==> config.mk <==
export PLATFORM = ihp-sg13g2
export DESIGN_NAME = spi_slave
export DESIGN_NICKNAME = d
export VERILOG_FILES = /design/src/rtl/spi_slave.sv
export SDC_FILE = /design/constraint.sdc
export NUM_CORES = 1
export LEC_CHECK = 0
export BUFFER_PORTS_ARGS = -buffer_cell sg13g2_buf_2
export CAP_MARGIN = 20
export CORE_MARGIN = 30
export CORE_UTILIZATION = 25
export CTS_CLUSTER_SIZE = 5
export DETAILED_ROUTE_END_ITERATION = 6
export PLACE_DENSITY = 0.53
export REMOVE_ABC_BUFFERS = 1
export SETUP_SLACK_MARGIN = 0.3
export SLEW_MARGIN = 20
export SYNTH_ARGS = -nofsm -noshare
export SYNTH_HDL_FRONTEND = slang
export SYNTH_SLANG_ARGS = --single-unit
==> constraint.sdc <==
create_clock -name clk_i -period 1.25 [get_ports clk_i]
set_input_delay 0.25 -clock clk_i [delete_from_list [all_inputs] [get_ports clk_i]]
set_output_delay 0.25 -clock clk_i [all_outputs]
set_load 0.02 [all_outputs]
==> src/rtl/spi_slave.sv <==
// SPI target with synchronised sclk/ss_n/mosi, all four CPOL/CPHA modes,
// a one-entry TX holding buffer and a per-frame RX done tick.
module spi_slave #(
  parameter int unsigned DATA_W      = 8,
  parameter int unsigned SYNC_STAGES = 2
) (
  input  logic              clk_i,
  input  logic              reset_i,
  input  logic              cpol_i,
  input  logic              cpha_i,
  input  logic [DATA_W-1:0] din_i,
  input  logic              wr_i,
  output logic              tx_ready_o,
  output logic [DATA_W-1:0] dout_o,
  output logic              rx_done_o,
  output logic              underrun_o,
  input  logic              sclk_i,
  input  logic              ss_n_i,
  input  logic              mosi_i,
  output logic              miso_o,
  output logic              miso_oe_o
);

  localparam int unsigned CntW = $clog2(DATA_W + 1);

  typedef enum logic [1:0] {StIdle, StLoad, StXfer} state_e;

  state_e state_q, state_d;

  logic [SYNC_STAGES-1:0] sclk_sync_q, ss_n_sync_q, mosi_sync_q;
  logic                   sclk_prev_q, ss_n_prev_q;
  logic                   sclk_s, ss_n_s, mosi_s;

  logic              cpol_q, cpha_q;
  logic [DATA_W-1:0] buf_q;
  logic              buf_full_q;
  logic [DATA_W-1:0] shift_tx_q, shift_rx_q;
  logic [CntW-1:0]   bit_cnt_q;
  logic              done_q;
  logic [DATA_W-1:0] dout_q;
  logic              rx_done_q, underrun_q;

  logic sclk_rise, sclk_fall, lead_edge, trail_edge, sample_edge, shift_edge;
  logic ss_fall, load_en, deliver, wr_acc;

  assign sclk_s = sclk_sync_q[SYNC_STAGES-1];
  assign ss_n_s = ss_n_sync_q[SYNC_STAGES-1];
  assign mosi_s = mosi_sync_q[SYNC_STAGES-1];

  assign sclk_rise   = ~sclk_prev_q & sclk_s;
  assign sclk_fall   = sclk_prev_q & ~sclk_s;
  assign lead_edge   = cpol_q ? sclk_fall : sclk_rise;
  assign trail_edge  = cpol_q ? sclk_rise : sclk_fall;
  assign sample_edge = cpha_q ? trail_edge : lead_edge;
  assign shift_edge  = cpha_q ? lead_edge : trail_edge;

  // Sync chain resets low, so a select already held low across reset never looks like a fall.
  assign ss_fall = ss_n_prev_q & ~ss_n_s;
  assign wr_acc  = wr_i & ~buf_full_q;

  always_comb begin
    state_d = state_q;
    load_en = 1'b0;
    deliver = 1'b0;
    unique case (state_q)
      StIdle: begin
        if (ss_fall) begin
          state_d = StLoad;
        end
      end
      StLoad: begin
        if (ss_n_s) begin
          state_d = StIdle;
        end else begin
          load_en = 1'b1;
          state_d = StXfer;
        end
      end
      StXfer: begin
        if (done_q) begin
          deliver = 1'b1;
          state_d = ss_n_s ? StIdle : StLoad;
        end else if (ss_n_s) begin
          state_d = StIdle;
        end
      end
      default: state_d = StIdle;
    endcase
  end

  always_ff @(posedge clk_i) begin
    if (reset_i) begin
      state_q     <= StIdle;
      sclk_sync_q <= '0;
      ss_n_sync_q <= '0;
      mosi_sync_q <= '0;
      sclk_prev_q <= 1'b0;
      ss_n_prev_q <= 1'b0;
      cpol_q      <= 1'b0;
      cpha_q      <= 1'b0;
      buf_q       <= '0;
      buf_full_q  <= 1'b0;
      shift_tx_q  <= '0;
      shift_rx_q  <= '0;
      bit_cnt_q   <= '0;
      done_q      <= 1'b0;
      dout_q      <= '0;
      rx_done_q   <= 1'b0;
      underrun_q  <= 1'b0;
    end else begin
      state_q     <= state_d;
      sclk_sync_q <= {sclk_sync_q[SYNC_STAGES-2:0], sclk_i};
      ss_n_sync_q <= {ss_n_sync_q[SYNC_STAGES-2:0], ss_n_i};
      mosi_sync_q <= {mosi_sync_q[SYNC_STAGES-2:0], mosi_i};
      sclk_prev_q <= sclk_s;
      ss_n_prev_q <= ss_n_s;
      rx_done_q   <= 1'b0;
      underrun_q  <= 1'b0;

      if (state_q == StIdle && ss_fall) begin
        cpol_q <= cpol_i;
        cpha_q <= cpha_i;
      end

      if (load_en) begin
        shift_tx_q <= buf_full_q ? buf_q : '0;
        underrun_q <= ~buf_full_q;
        buf_full_q <= 1'b0;
        bit_cnt_q  <= '0;
        done_q     <= 1'b0;
      end else if (state_q == StXfer && !done_q) begin
        if (sample_edge) begin
          shift_rx_q <= {shift_rx_q[DATA_W-2:0], mosi_s};
          bit_cnt_q  <= bit_cnt_q + CntW'(1);
          if (bit_cnt_q == CntW'(DATA_W - 1)) begin
            done_q <= 1'b1;
          end
        end
        // A shift edge before any sample belongs to the previous frame (cpha=0)
        // or presents the MSB (cpha=1); either way shift_tx must hold.
        if (shift_edge && bit_cnt_q != '0) begin
          shift_tx_q <= {shift_tx_q[DATA_W-2:0], 1'b0};
        end
      end

      if (deliver) begin
        dout_q    <= shift_rx_q;
        rx_done_q <= 1'b1;
        done_q    <= 1'b0;
      end

      // Written after the LOAD clear so a same-cycle write lands in the emptied buffer.
      if (wr_acc) begin
        buf_q      <= din_i;
        buf_full_q <= 1'b1;
      end
    end
  end

  assign tx_ready_o = ~buf_full_q;
  assign dout_o     = dout_q;
  assign rx_done_o  = rx_done_q;
  assign underrun_o = underrun_q;
  assign miso_o     = (state_q == StXfer) & shift_tx_q[DATA_W-1];
  assign miso_oe_o  = (state_q != StIdle);

endmodule

==> reports/qor.yml, run 1 <==
cells_and_area:
  final_common_cell: "tiehi"
  drive_above_1_share_pct: 19.3
  final_cell_mix: "tiehi (52), dfrbpq_1 (48), nand2_1 (35), a21oi_1 (35), buf_2 (33)"
  num_antenna_cells: 0
  syn_to_final_growth_pct: 23.9
  n_fill_cell: 1205
  nNetsFinal: 372
sta:
  drv_fanout: 0
  min_period_ns: 1.03
  skew_ns: 0.00482
  timing.final.hold_violations: 0
  relSlewSlack_pct: 87.8
  fmax_ghz: 0.969
  setup_tns_ns: 0
  min_period_over_period_pct: 82.6
  slew_viol_final: 0
  report.final.setup_viol: 0
  rsz0062_at_grt: "true"
  worst_pin_slew_ns: 0.306
floorplan:
  initial_core_util_pct: 25.2
  dieArea_mm2: 0.0373
  io_pins: 29
  dieWidth_um: 193
  rows: 35
  taps: 0
  placeableCoreArea_mm2: 0.0175
  die_y_um: 193
worst_setup_path:
  worst_path_most_repeated_cell: "mux2_1"
  crit_fanout: 8
  slowest_stage: "dfrbpq_1"
  crit_chain: "xnor2_1, buf_1, mux2_1, a21oi_2, buf_8, mux2_1"
  critPathLaunchType: "flip-flop"
  max_stage_delay_ns: 0.20
  crit_required_ns: 1.37
  reg2reg_depth: 6
  path_buf_inv: 2
  crit_family: "multiplexers"
  path_depth: 6
  critPathCaptureType: "flip-flop"
  critPathKind: "reg2reg"
  arrival_ns: 1.15
route:
  drc: 0
  drtAntennaViolNets: 0
  vias: 1881
  viasPerCell: 5.25
  routed_wl_um: 7760
  dr.pass1.iters: 4
  wire_per_inst_um: 21.7
  drt_iter0_drc: 81
pwr:
  cellPowerDensity_mw_per_mm2: 562
  p_total_w: 0.00308
  leakage_nw: 764
  ir_drop_v: 0.00842
global_routing:
  grt_max_degree: 9
  grt_use_total_pct: 2.97
  grt_overflow: 0
  grt_first_pass_wirelength_um: 12400
  antenna_found_initial: 0
  grt_pass1_vias: 2036
synth:
  ys_seq_area_share_pct: 57.6
  yosys.area.top_type_share_pct: 57.6
  synthTopCellsByArea: "dfrbpq_1 (58%), a21oi_1 (7.6%), nand2_1 (5.9%)"
  syn_inst: 247
  ys_types: 29
  synth_top_area_cell: "dfrbpq_1"
  synthesis.area_mm2: 0.00443
  ys_seq_elements: 52
  avgSynthCellArea_um2: 17.9
  yosysWarnings: 1
cts:
  clk_path_buf_depth: 2
  clk_pin_slew_ns: 0.05
  cts.sinks: 52
  cts-buffers-inserted: 9
  cts_htree_levels: 3
  clk_latency_ns: 0.24
  cts_tree: "built"
  root_buffer: "buf_4"
place:
  dp_hpwl_um: 5820
  gp_congestion: 0.472
  portBuffers: 28
run_status:
  outcome: "complete, no violations"
min_path:
  min_path_cells: 2
  hp-class: "in2reg"
run:
  drv_cap: 0
[kinds of logic after synthesis]
logic type                Yosys count  share of synthesized area, %
muxes                              15                          6.23
buffers and inverters              17                          3.20
xor gates and xnor gates            1                         0.328
DFF                                52                          57.6
and+or+nand+nor                   104                          20.6
AOI/OAI and AO/OA                  57                          11.9
other                               1                         0.164
[stage by stage]
stage	worst slack, ns	cells	area [um2]	util [%]	hold WS [ns]
after floorplan	0.215	285	4680	-	0.243
after global placement	0.109	334	5090	29.0	0.249
after CTS	0.213	357	5430	31.0	0.153
after detailed placement	0.0950	334	5090	29.0	0.248
after global routing	0.149	358	5480	31.3	0.135
final	0.218	358	5480	31.3	0.162
[report_power, final]
group          internal [W]  switching [W]  total [W]
sequential          0.00228      0.0000128    0.00229
combinational     0.0000573      0.0000847   0.000142
clock              0.000275       0.000372   0.000648
[routing by layer]
layer	track usage, %	share of wire [%]	vias to the layer above	wire length (um)
Metal1	-	-	1063	-
Metal2	7.42	54	805	4190
Metal3	4.76	45	13	3510
Metal4	0	0.74	0	57
Metal5	0	0	-	0
[registers in the layout (all words and copies together), names as in the netlist]
register	count
buf_q	8
dout_o	8
shift_rx_q	8
shift_tx_q	8
bit_cnt_q	4
mosi_sync_q	2
sclk_sync_q	2
ss_n_sync_q	2
state_q	2
buf_full_q	1
cpha_q	1
cpol_q	1
done_q	1
rx_done_o	1
sclk_prev_q	1
ss_n_prev_q	1
underrun_o	1
[layout make-up]
type,count,area [um2],share of cell area [%]
flip-flops and latches,52,2550,46.6
multi-input cells,177,1770,32.2
repair buffers,60,606,11.1
tie cells,52,377,6.89
clock buffers,9,131,2.38
inverters,4,23.6,0.430
clock inverters,4,21.8,0.397
[synthesized netlist by cell type, drive strengths merged]
library cell,count
dfrbpq,52
a21oi,38
nand2,36
nor2b,21
o21ai,18
mux2,15
buf,13
nand3,10
nand4,8
nor2,8
and2,7
inv,4
nand2b,4
nor4,3
nand3b,2
nor3,2
a21o,1
and4,1
or2,1
or4,1
tiehi,1
xnor2,1
[what timing repair did]
action                                  4_1_cts  5_1_grt
gates resized for setup                      20        8
hold buffers                                  0        0
pin swaps                                    14        3
endpoints found under the setup margin       31       33
setup buffers                                10        1
[final timing paths]
kind | to | from | slack, ns
min reg2reg | mosi_sync_q[1]$_SDFF_PP0_ | mosi_sync_q[0]$_SDFF_PP0_ | 0.26
max | shift_tx_q[6]$_SDFFE_PP0P_ | cpha_q$_SDFFE_PP0P_ | 0.22
min | ss_n_sync_q[0]$_SDFF_PP0_ | ss_n_i | 0.16
max reg2reg | shift_tx_q[6]$_SDFFE_PP0P_ | cpha_q$_SDFFE_PP0P_ | 0.22
[worst register-to-register path: stages, from the launching register on]
cell,delay (ns)
dfrbpq_1,0.20
xnor2_1,0.12
buf_1,0.11
mux2_1,0.16
a21oi_2,0.08
buf_8,0.10
mux2_1,0.15
Power figures use the tool's default switching activity.
==> run 2: changes to the inputs <==
--- a/config.mk
+++ b/config.mk
@@ -5,6 +5,7 @@
 export SDC_FILE = /design/constraint.sdc
 export NUM_CORES = 1
 export LEC_CHECK = 0
+export ABC_AREA = 1
 export BUFFER_PORTS_ARGS = -buffer_cell sg13g2_buf_2
 export CAP_MARGIN = 20
 export CORE_MARGIN = 30
==> constraint.sdc (replaced) <==
create_clock -name clk_i -period 1 [get_ports clk_i]
set_input_delay 0.2 -clock clk_i [delete_from_list [all_inputs] [get_ports clk_i]]
set_output_delay 0.2 -clock clk_i [all_outputs]
set_load 0.02 [all_outputs]
==> reports/qor.yml, run 2 <==
run_status:
  outcome: "complete, no violations"
synth:
  synthTopCellsByArea: "dfrbpq_1 (56%), nor2_2 (4.3%), a21oi_1 (4.2%)"
  synth_ff_type: "dfrbpq_1"
  yosys.area.top_type_share_pct: 56.3
  avgSynthCellArea_um2: 17.4
  synth_top_area_cell: "dfrbpq_1"
  synthesis.area_mm2: 0.00453
  yosysMostFrequentCell: "dfrbpq_1"
  syn_inst: 261
  netlist_top_cells_count: "dfrbpq_1 (52), inv_1 (26), nand2_1 (25), a21oi_1 (21), o21ai_1 (20)"
  ys_seq_elements: 52
  yosysWarnings: 1
  ys_types: 26
  ys_seq_area_share_pct: 56.3
worst_setup_path:
  critPathLaunchType: "flip-flop"
  arrival_ns: 0.78
  crit_fanout: 4
  worst_path_most_repeated_cell: "buf_2"
  critPathCaptureType: "output port"
  max_stage_delay_ns: 0.20
  reg2reg_setup_slack_ns: 0.03
  crit_chain: "inv_4, buf_2, nor3_2, buf_2"
  critPathKind: "reg2out"
  crit_required_ns: 0.80
  slowest_stage: "dfrbpq_2"
sta:
  drv_fanout: 0
  min_period_ns: 0.979
  skew_ns: 0.00637
  relSlewSlack_pct: 93.3
  min_period_over_period_pct: 97.9
  timing.final.hold_violations: 0
  setup_tns_ns: 0
  slew_viol_final: 0
  report.final.setup_viol: 0
  fmax_ghz: 1.02
  rsz0062_at_grt: "true"
  worst_pin_slew_ns: 0.168
route:
  drc: 0
  dr.pass1.iters: 4
  vias: 1908
  wire_per_inst_um: 19.1
  routed_wl_um: 7810
  viasPerCell: 4.67
  drt_iter0_drc: 46
  drtAntennaViolNets: 0
global_routing:
  grt_max_degree: 9
  grt_use_total_pct: 2.82
  grt_pass1_vias: 2014
  grt_overflow: 0
  grt_first_pass_wirelength_um: 12200
  use_metal2_pct: 6.75
  antenna_found_initial: 0
  metal4_usage_pct: 0
  busiest_layer: "Metal2"
  grt_util_metal3_pct: 4.73
cts:
  cts.sinks: 52
  cts_htree_levels: 3
  clk_pin_slew_ns: 0.05
  clk_latency_ns: 0.23
  hold_buffers: 0
  root_buffer: "buf_4"
  cts-buffers-inserted: 9
  clk_path_buf_depth: 2
  cts_tree: "built"
pwr:
  p_total_w: 0.00415
  ir_drop_v: 0.00685
  cellPowerDensity_mw_per_mm2: 673
  leakage_nw: 751
floorplan:
  dieArea_mm2: 0.0379
  rows: 35
  initial_core_util_pct: 25.6
  taps: 0
  io_pins: 29
  placeableCoreArea_mm2: 0.0177
  die_y_um: 195
  dieWidth_um: 195
cells_and_area:
  syn_to_final_growth_pct: 36.3
  final_common_cell: "tiehi"
  seq_area_mm2: 0.00258
  final_cell_mix: "tiehi (52), buf_1 (44), dfrbpq_1 (35), buf_2 (28), inv_1 (25)"
  nNetsFinal: 423
  n_fill_cell: 1184
  multiInputGateArea_mm2: 0.00167
  num_antenna_cells: 0
  drive_above_1_share_pct: 36.2
place:
  dp_hpwl_um: 5710
  portBuffers: 28
  gp_congestion: 0.476
run:
  drv_cap: 0
min_path:
  hp-class: "in2reg"
[run 2: cell types whose count changed in the layout (fill, tap and decap cells not counted), moves of 9 or more]
cell      change
a21oi_1      -20
buf_1        +26
buf_8        +17
dfrbpq_1     -13
dfrbpq_2     +13
inv_1        +18
mux2_1       -13
nand2_1      -13
nor2_2       +21
nor2b_1       -9
[run 2: worst paths after layout]
path,depth (start not counted),startpoint,endpoint
worst max-delay path,4,state_q[1]$_SDFFE_PP0P_,miso_o
worst min-delay path,2,ss_n_i,ss_n_sync_q[0]$_SDFF_PP0_
worst max register to register,8,state_q[1]$_SDFFE_PP0P_,shift_tx_q[3]$_SDFFE_PP0P_
worst min register to register,1,sclk_sync_q[0]$_SDFF_PP0_,sclk_sync_q[1]$_SDFF_PP0_
[run 2: power breakdown]
part           switching, W  internal [W]  total [W]
registers         0.0000322       0.00292    0.00295
logic              0.000197      0.000210   0.000407
clock network      0.000454      0.000344   0.000799
total              0.000683       0.00347    0.00415
[run 2: cell families after synthesis]
| kind of cell | synth area share [%] |
|---|---|
| AND/OR/NAND/NOR | 23.6 |
| XOR/XNOR | 0.962 |
| flip-flops | 56.3 |
| other | 0.160 |
| buffers and inverters | 8.21 |
| AO/OA/AOI/OAI | 10.9 |
[run 2: through the flow]
step / hold slack (ns) / cells / worst slack (ns) / instance area (um2) / util [%]
CTS: 0.0947 / 391 / 0.0133 / 5870 / 33.1
floorplan: 0.243 / 299 / -0.327 / 4730 / -
finish: 0.112 / 409 / 0.0212 / 6170 / 34.8
global placement: 0.249 / 355 / -0.0200 / 5260 / 29.7
detailed placement: 0.250 / 355 / -0.0244 / 5260 / 29.7
global route: 0.0833 / 409 / -0.0596 / 6170 / 34.8
[run 2: repair_timing]
item | in CTS | in global routing
setup endpoints to repair | 54 | 57
pin swaps | 12 | 9
setup buffers | 23 | 18
resized for setup | 41 | 33
[run 2: layout make-up]
type                    count  share of cell area (%)
flip-flops and latches     52                    41.8
tie cells                  52                    6.11
clock buffers               9                    2.12
repair buffers             97                    18.9
inverters                  33                    3.62
clock inverters             4                   0.353
multi-input cells         162                    27.1
[run 2: layer usage]
| layer | wire length, um | part of all wire (%) | vias to the layer above |
|---|---|---|---|
| Metal1 | - | - | 1130 |
| Metal2 | 4340 | 56 | 764 |
| Metal3 | 3420 | 44 | 14 |
| Metal4 | 55 | 0.70 | 0 |
| Metal5 | 0 | 0 | - |
[run 2: critical path, delay by kind of cell, from the launching register on]
| family | cells | cell delay, ns |
|---|---|---|
| buffers and inverters | 3 | 0.23 |
| DFF | 1 | 0.20 |
| and+or+nand+nor | 1 | 0.11 |
